--- src/rtl/mem_arb_pkg.sv ---
// Shared types and field layout for the two-requester refill arbiter.
// Latency: n/a (types and constants only).
// Backpressure: n/a.
package mem_arb_pkg;

  typedef enum logic [1:0] {
    S_IDLE,
    S_RD_ISSUE,
    S_RD_WAIT,
    S_WR
  } state_e;

  localparam int LINE_WORDS = 4;
  localparam int ADDR_W     = 12;
  localparam int DATA_W     = 32;

  // Byte-address field layout: [11:4] line, [3:2] word in line, [1:0] byte.
  localparam int WORD_LSB = 2;
  localparam int WORD_MSB = 3;
  localparam int LINE_LSB = 4;
  localparam int LINE_MSB = 11;
  localparam int LINE_W   = LINE_MSB - LINE_LSB + 1;

  // Word-aligned byte address of word 'word' within line 'line'.
  function automatic logic [ADDR_W-1:0] word_addr(input logic [LINE_W-1:0] line,
                                                  input logic [1:0]        word);
    return {line, word, 2'b00};
  endfunction

endpackage

--- src/rtl/rr_arbiter2.sv ---
// Two-way round-robin arbiter with a registered last-grant pointer.
// Latency: grant is combinational from req; pointer updates on the accepting edge.
// Backpressure: pointer only moves when the consumer accepts the grant.
// Ports: req[1:0] requests, accept = grant taken this cycle, gnt[1:0] one-hot grant.
module rr_arbiter2 (
  input  logic       clk,
  input  logic       rstn,
  input  logic [1:0] req,
  input  logic       accept,
  output logic [1:0] gnt
);

  // last_q = index of the requester granted most recently; 1 after reset so
  // requester 0 wins the first contention.
  logic last_q;
  logic last_d;

  always_comb begin
    gnt    = req;
    last_d = last_q;
    if (req == 2'b11) begin
      gnt = last_q ? 2'b01 : 2'b10;
    end
    if (accept) begin
      last_d = gnt[1];
    end
  end

  always_ff @(posedge clk or negedge rstn) begin
    if (!rstn) begin
      last_q <= 1'b1;
    end else begin
      last_q <= last_d;
    end
  end

endmodule

--- src/rtl/mem_refill_arb.sv ---
// Shares one memory port between I-cache (req 0) and D-cache (req 1): 4-word line refill or 1-word write-through.
// Latency: first access 1 cycle after grant; fill k at (k+1)(MEM_LAT+1)+1; write done 1 cycle after grant.
// Backpressure: requests are held until done; one transaction at a time, one outstanding memory read.
// Ports: req_* per-requester request side, fill_*/done owner return side, MEM_*/mem_en/MEMW memory port.
module mem_refill_arb
  import mem_arb_pkg::*;
#(
  parameter int MEM_LAT = 2
) (
  input  logic              clk,
  input  logic              rstn,
  input  logic [1:0]        req_valid,
  input  logic [1:0]        req_write,
  input  logic [ADDR_W-1:0] req_addr0,
  input  logic [ADDR_W-1:0] req_addr1,
  input  logic [DATA_W-1:0] req_wdata0,
  input  logic [DATA_W-1:0] req_wdata1,
  output logic [1:0]        fill_valid,
  output logic [ADDR_W-1:0] fill_addr,
  output logic [DATA_W-1:0] fill_data,
  output logic [1:0]        done,
  output logic              busy,
  output logic              MEMW,
  output logic              mem_en,
  output logic [ADDR_W-1:0] MEM_ADDR,
  output logic [DATA_W-1:0] MEM_DI,
  input  logic [DATA_W-1:0] MEM_DOUT
);

  state_e              state_q, state_d;
  logic                owner_q, owner_d;
  logic [LINE_W-1:0]   line_q, line_d;
  logic [1:0]          word_q, word_d;
  logic [2:0]          lat_q, lat_d;
  logic [1:0]          fill_valid_q, fill_valid_d;
  logic [ADDR_W-1:0]   fill_addr_q, fill_addr_d;
  logic [DATA_W-1:0]   fill_data_q, fill_data_d;
  logic [1:0]          done_q, done_d;
  logic                mem_en_q, mem_en_d;
  logic                memw_q, memw_d;
  logic [ADDR_W-1:0]   mem_addr_q, mem_addr_d;
  logic [DATA_W-1:0]   mem_di_q, mem_di_d;

  logic [1:0]          gnt;
  logic                accept;
  logic [ADDR_W-1:0]   sel_addr;
  logic [DATA_W-1:0]   sel_wdata;
  logic                sel_write;
  logic [1:0]          owner_oh;
  logic [1:0]          next_word;
  logic                unused_addr_bits;

  rr_arbiter2 u_arb (
    .clk    (clk),
    .rstn   (rstn),
    .req    (req_valid),
    .accept (accept),
    .gnt    (gnt)
  );

  assign sel_addr  = gnt[1] ? req_addr1  : req_addr0;
  assign sel_wdata = gnt[1] ? req_wdata1 : req_wdata0;
  assign sel_write = gnt[1] ? req_write[1] : req_write[0];
  assign owner_oh  = owner_q ? 2'b10 : 2'b01;
  assign next_word = word_q + 2'd1;
  assign unused_addr_bits = ^{req_addr0[1:0], req_addr1[1:0]};

  always_comb begin
    state_d      = state_q;
    owner_d      = owner_q;
    line_d       = line_q;
    word_d       = word_q;
    lat_d        = lat_q;
    fill_valid_d = 2'b00;
    fill_addr_d  = fill_addr_q;
    fill_data_d  = fill_data_q;
    done_d       = 2'b00;
    mem_en_d     = 1'b0;
    memw_d       = 1'b1;
    mem_addr_d   = mem_addr_q;
    mem_di_d     = mem_di_q;
    accept       = 1'b0;

    // Memory-port outputs are registered, so each access is set up on the
    // edge that enters RD_ISSUE/WR and is visible throughout that state.
    unique case (state_q)
      S_IDLE: begin
        // While the previous owner's done is still showing it has not yet
        // dropped req_valid; hold off one cycle so it cannot be re-granted.
        if ((gnt != 2'b00) && (done_q == 2'b00)) begin
          accept   = 1'b1;
          owner_d  = gnt[1];
          line_d   = sel_addr[LINE_MSB:LINE_LSB];
          word_d   = 2'd0;
          mem_en_d = 1'b1;
          if (sel_write) begin
            state_d    = S_WR;
            memw_d     = 1'b0;
            mem_addr_d = {sel_addr[ADDR_W-1:WORD_LSB], 2'b00};
            mem_di_d   = sel_wdata;
            done_d     = gnt;
          end else begin
            state_d    = S_RD_ISSUE;
            mem_addr_d = word_addr(sel_addr[LINE_MSB:LINE_LSB], 2'd0);
          end
        end
      end

      S_RD_ISSUE: begin
        lat_d   = 3'(MEM_LAT);
        state_d = S_RD_WAIT;
      end

      S_RD_WAIT: begin
        if (lat_q == 3'd1) begin
          // MEM_DOUT is valid this cycle; mem_addr_q still holds its address.
          fill_valid_d = owner_oh;
          fill_addr_d  = mem_addr_q;
          fill_data_d  = MEM_DOUT;
          if (word_q == 2'd3) begin
            done_d  = owner_oh;
            word_d  = 2'd0;
            state_d = S_IDLE;
          end else begin
            word_d     = next_word;
            state_d    = S_RD_ISSUE;
            mem_en_d   = 1'b1;
            mem_addr_d = word_addr(line_q, next_word);
          end
        end else begin
          lat_d = lat_q - 3'd1;
        end
      end

      S_WR: begin
        state_d = S_IDLE;
      end

      default: begin
        state_d = S_IDLE;
      end
    endcase
  end

  always_ff @(posedge clk or negedge rstn) begin
    if (!rstn) begin
      state_q      <= S_IDLE;
      owner_q      <= 1'b0;
      line_q       <= '0;
      word_q       <= 2'd0;
      lat_q        <= 3'd0;
      fill_valid_q <= 2'b00;
      fill_addr_q  <= '0;
      fill_data_q  <= '0;
      done_q       <= 2'b00;
      mem_en_q     <= 1'b0;
      memw_q       <= 1'b1;
      mem_addr_q   <= '0;
      mem_di_q     <= '0;
    end else begin
      state_q      <= state_d;
      owner_q      <= owner_d;
      line_q       <= line_d;
      word_q       <= word_d;
      lat_q        <= lat_d;
      fill_valid_q <= fill_valid_d;
      fill_addr_q  <= fill_addr_d;
      fill_data_q  <= fill_data_d;
      done_q       <= done_d;
      mem_en_q     <= mem_en_d;
      memw_q       <= memw_d;
      mem_addr_q   <= mem_addr_d;
      mem_di_q     <= mem_di_d;
    end
  end

  assign fill_valid = fill_valid_q;
  assign fill_addr  = fill_addr_q;
  assign fill_data  = fill_data_q;
  assign done       = done_q;
  assign busy       = (state_q != S_IDLE);
  assign mem_en     = mem_en_q;
  assign MEMW       = memw_q;
  assign MEM_ADDR   = mem_addr_q;
  assign MEM_DI     = mem_di_q;

endmodule

--- config.mk ---
export PLATFORM = asap7
export DESIGN_NAME = mem_refill_arb
export DESIGN_NICKNAME = d
export VERILOG_FILES = /design/src/rtl/mem_arb_pkg.sv /design/src/rtl/rr_arbiter2.sv /design/src/rtl/mem_refill_arb.sv
export SDC_FILE = /design/constraint.sdc
export NUM_CORES = 1
export LEC_CHECK = 0
export BUFFER_PORTS_ARGS = -buffer_cell BUFx4_ASAP7_75t_R
export CORE_MARGIN = 1.2
export CORE_UTILIZATION = 41
export CORNER = WC
export DETAILED_ROUTE_END_ITERATION = 8
export PLACE_DENSITY = 0.68
export SKIP_LAST_GASP = 1
export SLEW_MARGIN = 30
export SYNTH_ARGS = -nofsm -noshare
export SYNTH_HDL_FRONTEND = slang
export SYNTH_SLANG_ARGS = --single-unit
--- constraint.sdc ---
# times in ps, capacitances in fF
create_clock -name clk -period 420 [get_ports clk]
set_input_delay 21 -clock clk [delete_from_list [all_inputs] [get_ports clk]]
set_output_delay 21 -clock clk [all_outputs]
set_load 5 [all_outputs]
==> flow_summary.ini, run 1 <==
[outcome]
status = finished, final reports clean

[timing]
max_freq_mhz = 2460
slew_headroom_pct = 57.0
period_needed_ps = 406
fin_skew_ps = 7.55
rsz0062_at_grt = no
finalSetupViolCount = 0
hold_violations = 0
fin_crit_sh_pct = 96.7
tightest_slew_ps = 138
drv_slew = 0

[final_layout]
nets = 1124
drive_above_1_share_pct = 44.3
final_common_cell = BUFx4
fin_util_pct = 61.3
diodes = 0
areaGrowthSynthToFinish_pct = 45.5
final_cell_mix = 220 x BUFx4, 108 x BUFx2, 107 x DFFASRHQNx1, 107 x TIEHIx1, 97 x INVx1
final_area_sq_um = 118
seq_area_sq_um = 40.6
multiInputGateArea_sq_um = 32.2
fill_cells = 1024

[route]
dr_wl_m4_um = 268
m3WireLength_um = 912
detail_route.wl_per_cell_um = 1.77
ant_nets = 0
totalWireLength_um = 1960
num_vias = 6627
via_per_inst = 6.00
drt_iter0_markers = 92
wl_m2_um = 682
drt_first_pass_iters = 3
drc = 0

[grt]
grt_pass1_wl_um = 3050
grt_usage_pct = 8.70
overflow = 0
grt_max_degree = 57
grt_pass1_vias = 6293

[power_and_ir_drop]
powerDensity_nw_per_um2 = 11500
ir_drop_v = 0.00301
p_total_mw = 1.37
p_leak_nw = 1230

[clock_tree]
numCtsBuffers = 9
clock_sinks = 107
cts_root_buf = BUFx4
clockBufferDepth = 2
clock_latency_ps = 97
clk_pin_slew_ps = 49
cts_tree = built
htree_levels = 3

[floorplan]
io_pins = 221
dieArea_sq_um = 272
dieWidth_um = 16.5
core-area_sq_um = 193
row_count = 51
die_y_um = 16.5
start_util_pct = 42.1

[hold_path]
min_path_cells = 4
worstHoldStart = req_wdata1[15]
min-delay-path-class = primary input to flip-flop
min_to = MEM_DI[15]

[synth]
synth_cell_types = 28
synth_area_leaders = DFFASRHQNx1 50%, NAND2x1 10%, AO21x1 5.9%
yosys.area.top_type = DFFASRHQNx1
ys_ff_latch = 107
synth_area_sq_um = 81.4
ys_seq_area_share_pct = 49.8
syn_avg_cell_area_sq_um = 0.138
synthCells = 588
yosys_warnings = 1
synth.top_cell.area_share_pct = 49.8

[flow_run]
cap_violations = 0

[place]
dp.final_hpwl_um = 1520
gp_congestion = 0.541
placed_cell_area_sq_um = 109
port_buffers = 212

[worst_setup_path]
crit_slowest_cell = DFFASRHQNx1
cp.required_ps = 496
path_max_fanout = 12
rr_endpoint = MEM_ADDR[2]
worst_path_largest_cell_delay_ps = 101
rrSetupSlack_ps = 14
path_cells = BUFx6f > BUFx2 > NAND2x1 > OAI22x1 > INVx2 > OA21x2
crit_arrival_ps = 482
r2r_start = state_q[0]
start_kind = flip-flop
rr_worst_depth = 6
cp-end-kind = flip-flop
critPathKind = flip-flop to flip-flop
-- critical path, delay by kind of cell, from the launching register on --
family / cells / cell delay (ps)
buf+inv: 3 / 133
simple gates: 1 / 41
flops: 1 / 101
compound gates: 2 / 105
-- Yosys cell counts (all sizes together) --
| cell type | number |
|---|---|
| DFFASRHQN | 107 |
| INV | 100 |
| NAND2 | 97 |
| AO21 | 55 |
| BUF | 44 |
| AND2 | 43 |
| AND4 | 37 |
| AOI21 | 32 |
| OA21 | 31 |
| OA211 | 10 |
| AND3 | 6 |
| OAI21 | 5 |
| AO32 | 4 |
| OR3 | 4 |
| NOR2 | 3 |
| OR2 | 3 |
| OR4 | 2 |
| AND5 | 1 |
| OAI22 | 1 |
| TIEHI | 1 |
| TIELO | 1 |
| XOR2 | 1 |
-- worst max path at each step --
stage	startpoint	endpoint	slack, ps
finish	state_q[0]	MEM_ADDR[2]	14
global route	state_q[0]	MEM_ADDR[2]	0.8
CTS	state_q[0]	MEM_ADDR[2]	16
detailed placement	state_q[0]	MEM_ADDR[2]	-14
global placement	state_q[0]	MEM_ADDR[2]	-4
floorplan	state_q[0]	MEM_ADDR[3]	19
-- cell type report --
type                       instances  area share [%]
clock buffer                      11            1.10
clock inverter                     5           0.628
inverter                         100            3.74
multi-input combinational        335            27.2
sequential                       107            34.2
tap                              102            2.51
tie                              111            4.10
timing repair buffer             334            26.5
-- through the flow --
stage | TNS, ps | setup WS, ps | instances | hold WS (ps)
floorplan | 0 | 18.8 | 697 | -21.8
global placement | -3.94 | -3.94 | 988 | 59.0
detailed placement | -69.8 | -14.4 | 988 | 60.4
CTS | 0 | 16.0 | 1077 | 0.0982
global route | 0 | 0.829 | 1105 | 0.0848
finish | 0 | 14.1 | 1105 | 3.22
-- registers in the layout, indices dropped and copies added (netlist names) --
register      count
MEM_ADDR         10
line_q            8
fill_data        32
done              2
fill_valid        2
fill_addr        10
MEM_DI           32
owner_q           1
u_arb.last_q      1
word_q            2
state_q           2
MEMW              1
mem_en            1
lat_q             3
-- repair_timing --
action	CTS	global route
hold buffers	72	28
setup buffers	1	0
setup endpoints to repair	27	0
endpoints found under the hold margin	115	18
-- power breakdown --
part	switching [mW]	internal [mW]	leakage (nW)
Sequential	0.0619	0.393	262
Clock	0.0813	0.0512	31.5
Combinational	0.422	0.355	940
-- cell families (layout without fill, tap and decap cells) --
kind of cell | after synthesis | in the layout | share of synthesized area, %
flops | 107 | 107 | 49.8
xor+xnor | 1 | 1 | 0.197
compound gates | 138 | 138 | 17.3
buf+inv | 144 | 450 | 10.5
simple gates | 196 | 196 | 22.1
other cells | 2 | 111 | 0.107
-- metal layers --
metal  vias to the layer above  track usage [%]  part of all wire (%)
M2                        3526             18.4                    35
M1                        2578                -                     -
M7                           -                0                     0
M4                         102             4.70                    14
M6                           0                0                     0
M5                           0             2.94                   4.8
M3                         421             16.8                    47
(Power assumes the default switching activity.)
==> run 2: changes to the inputs <==
Settings changed: MAX_ROUTING_LAYER set to M5.
==> flow_summary.ini, run 2 (synthesis gave the netlist of run 1 again) <==
[outcome]
status = finished, final reports clean

[route]
drt_first_pass_iters = 4
drt_iter0_markers = 147
detail_route.wl_per_cell_um = 1.84
ant_nets = 0
routed.top_layer = M5
totalWireLength_um = 2000
m3WireLength_um = 938
wl_m2_um = 714
dr_wl_m4_um = 254
num_vias = 6580
via_per_inst = 6.03
drc = 0

[hold_path]
min-delay-path-class = primary input to flip-flop

[flow_run]
cap_violations = 0

[power_and_ir_drop]
powerDensity_nw_per_um2 = 11700
ir_drop_v = 0.00320
p_leak_nw = 1220

[worst_setup_path]
crit_arrival_ps = 493
start_kind = flip-flop
worst_path_largest_cell_delay_ps = 94
path_max_fanout = 28
cp-end-kind = flip-flop
critPathKind = flip-flop to flip-flop
path_cells = BUFx6f > AND5x2 > BUFx3 > AND4x1 > AOI21x1
crit_slowest_cell = DFFASRHQNx1
rrSetupSlack_ps = 17
cp.required_ps = 511

[final_layout]
drive_above_1_share_pct = 43.4
final_common_cell = BUFx4
areaGrowthSynthToFinish_pct = 44.3
final_cell_count_no_fill = 1091
nets = 1110
diodes = 0
final_cell_mix = 220 x BUFx4, 107 x DFFASRHQNx1, 107 x TIEHIx1
fill_cells = 1035
multiInputGateArea_sq_um = 32.4
seq_area_sq_um = 40.6
fin_util_pct = 60.8

[floorplan]
core-area_sq_um = 193
row_count = 51
start_util_pct = 42.1
io_pins = 221
die_y_um = 16.5
dieWidth_um = 16.5
dieArea_sq_um = 272

[clock_tree]
clock_latency_ps = 98
cts_tree = built
cts_root_buf = BUFx4
clock_sinks = 107
clockBufferDepth = 2
htree_levels = 3
numCtsBuffers = 9
clk_pin_slew_ps = 47

[timing]
rsz0062_at_grt = no
period_needed_ps = 403
tightest_slew_ps = 147
slew_headroom_pct = 54.0
drv_slew = 0
finalSetupViolCount = 0
hold_violations = 0
max_freq_mhz = 2480
fin_crit_sh_pct = 95.9
fin_skew_ps = 8.42

[grt]
grt_pass1_vias = 6280
grt_max_degree = 63
overflow = 0
grt_pass1_wl_um = 3110
grt_usage_pct = 11.6

[place]
dp.final_hpwl_um = 1520
gp_congestion = 0.574
port_buffers = 212
dp.cells = 988
[run 2: per-layer routing]
| layer | track usage, % | vias to the layer above |
|---|---|---|
| M1 | - | 2553 |
| M5 | 3.11 | 0 |
| M4 | 4.66 | 91 |
| M6 | - | 0 |
| M7 | - | - |
| M2 | 19.0 | 3526 |
| M3 | 17.1 | 410 |
[run 2: stage by stage]
step	instance area, sq um	power (mW)	setup WS [ps]	TNS [ps]	hold WS, ps
2_1_floorplan	86.2	1.00	18.8	0	-21.8
3_3_place_gp	109	1.22	-4.28	-4.28	65.0
3_5_place_dp	109	1.23	-11.8	-44.6	66.1
4_1_cts	115	1.37	17.9	0	0.223
5_1_grt	118	1.43	5.70	0	-0.393
6_report	118	1.37	17.3	0	3.63
[run 2: path summary, 6_finish.rpt]
check,startpoint,endpoint,cells past startpoint
worst min register to register,MEM_DI[4],MEM_DI[4],1
max in group asynchronous,rstn,MEM_DI[11],5
min in group asynchronous,rstn,fill_data[27],5
worst min-delay path,req_wdata0[21],MEM_DI[21],4
worst max-delay path,state_q[0],MEM_DI[24],5
worst max register to register,state_q[0],MEM_DI[24],5
[run 2: worst max-delay path, delay by kind of cell (launching register included)]
| family | cells | cell delay (ps) |
|---|---|---|
| simple gates | 2 | 157 |
| buf+inv | 2 | 120 |
| compound gates | 1 | 18 |
| flops | 1 | 94 |
[run 2: what timing repair did]
action,CTS,global route
pin swaps,0,1
setup endpoints to repair,26,1
hold endpoints to repair,114,19
hold buffers,59,26
setup buffers,1,0
gates cloned,0,1
[run 2: cell type report]
| cell class | count | area share (%) |
|---|---|---|
| sequential | 107 | 34.5 |
| multi-input combinational | 336 | 27.5 |
| timing repair buffer | 319 | 25.7 |
| tie | 111 | 4.13 |
| inverter | 100 | 3.77 |
| tap | 102 | 2.53 |
| clock buffer | 13 | 1.32 |
| clock inverter | 3 | 0.459 |
[run 2: report_power, final]
part	internal (mW)	total (mW)	switching (mW)
registers	0.393	0.456	0.0622
clock network	0.0567	0.135	0.0780
logic	0.355	0.783	0.427
==> run 3: changes to the inputs <==
Settings changed: CTS_CLUSTER_SIZE set to 8.
Clock period 420 ps to 418 ps, I/O delays scaled along.
==> flow_summary.ini, run 3 (synthesis gave the netlist of run 1 again) <==
[outcome]
status = finished, final reports clean

[grt]
grt_pass1_wl_um = 3170
grt_pass1_vias = 6428
grt_max_degree = 63
overflow = 0
grt_usage_pct = 11.8

[clock_tree]
clock_sinks = 107
clock_latency_ps = 97
cts_tree = built
htree_levels = 3
cts_root_buf = BUFx4
clockBufferDepth = 2
clk_pin_slew_ps = 48
numCtsBuffers = 9

[worst_setup_path]
critical_path.top_delay_family = buffers and inverters
worst_path_largest_cell_delay_ps = 100
start_kind = flip-flop
path_max_fanout = 12
crit_buf_inv = 3
critPathKind = flip-flop to flip-flop
crit_arrival_ps = 478
cp-end-kind = flip-flop
crit_slowest_cell = DFFASRHQNx1
path_cells = BUFx6f > BUFx2 > NAND2x1 > OAI22x1 > INVx2 > OA21x2
cp.required_ps = 494

[final_layout]
drive_above_1_share_pct = 44.9
final_common_cell = BUFx4
diodes = 0
final_cell_mix = 220 x BUFx4, 119 x BUFx2, 107 x DFFASRHQNx1, 107 x TIEHIx1, 97 x INVx1
nets = 1135
fin_util_pct = 61.6
final_area_sq_um = 119
areaGrowthSynthToFinish_pct = 46.3

[place]
port_buffers = 212
dp.final_hpwl_um = 1510
placed_cell_area_sq_um = 109
gp_congestion = 0.577

[floorplan]
row_count = 51
dieArea_sq_um = 272
io_pins = 221
start_util_pct = 42.1
dieWidth_um = 16.5
core-area_sq_um = 193
die_y_um = 16.5

[timing]
rsz0062_at_grt = no
fin_skew_ps = 6.98
slew_headroom_pct = 52.1
period_needed_ps = 402
tightest_slew_ps = 153
hold_violations = 0
finalSetupViolCount = 0
fin_crit_sh_pct = 96.3
tns_ps = 0
max_freq_mhz = 2490
drv_slew = 0

[route]
drc = 0
totalWireLength_um = 2050
drt_iter0_markers = 132
num_vias = 6796
detail_route.wl_per_cell_um = 1.84
ant_nets = 0
via_per_inst = 6.09
drt_first_pass_iters = 4

[hold_path]
min-delay-path-class = primary input to flip-flop

[power_and_ir_drop]
p_leak_nw = 1240
ir_drop_v = 0.00343
powerDensity_nw_per_um2 = 11500

[flow_run]
cap_violations = 0
[run 3: cell types whose count changed in the layout (fill, tap and decap cells not counted), sizes merged]
cell and delta:
INV +3, BUF +23, OAI22 -1
[run 3: timing repair]
item / in CTS / in global routing
hold endpoints to repair: 132 / 11
endpoints found under the setup margin: 24 / 0
hold buffers: 94 / 16
setup buffers: 1 / 0
[run 3: report_power, final]
| group | total, mW | internal, mW | leakage (nW) | switching, mW |
|---|---|---|---|---|
| sequential | 0.459 | 0.395 | 262 | 0.0631 |
| combinational | 0.786 | 0.358 | 952 | 0.426 |
| clock | 0.127 | 0.0442 | 27.9 | 0.0824 |
[run 3: metal layers]
metal	global-route usage, %	part of all wire (%)	up-vias	wire, um
M1	-	-	2600	-
M6	-	0	0	0
M5	3.23	5.5	0	113
M7	-	0	-	0
M4	4.36	13	100	270
M3	17.5	46	453	939
M2	19.6	35	3643	725
[run 3: area by class of cell]
class | instances | area (sq um)
fill | 1019 | 74.2
sequential | 107 | 40.6
multi-input combinational | 335 | 32.2
timing repair buffer | 345 | 32.2
tie | 111 | 4.86
inverter | 100 | 4.43
tap | 102 | 2.97
clock buffer | 10 | 1.09
clock inverter | 6 | 0.802
[run 3: path summary, 6_finish.rpt]
kind	startpoint	end	slack [ps]	cells after the start
worst max-delay path	state_q[0]	MEM_ADDR[2]	16	6
worst min-delay path	req_wdata1[24]	MEM_DI[24]	6	4
worst max register to register	state_q[0]	MEM_ADDR[2]	16	6
worst min register to register	MEM_DI[5]	MEM_DI[5]	83	1
max in group asynchronous	rstn	fill_valid[1]	323	5
min in group asynchronous	rstn	MEMW	15	5
[run 3: worst register-to-register path, delay by kind of cell, from the launching register on]
| kind | cells | stage delay (ps) |
|---|---|---|
| DFF | 1 | 100 |
| AOI/OAI and AO/OA | 2 | 106 |
| and+or+nand+nor | 1 | 41 |
| buffers and inverters | 3 | 134 |
[run 3: per-stage QoR]
step / hold WS, ps / power (mW) / instances / setup WS [ps]
floorplan: -21.9 / 1.01 / 697 / 16.8
global placement: 67.2 / 1.23 / 989 / -5.95
detailed placement: 65.5 / 1.24 / 989 / -12.3
CTS: 0.0990 / 1.38 / 1100 / 17.0
global route: 0.121 / 1.42 / 1116 / 1.51
finish: 5.99 / 1.37 / 1116 / 15.6
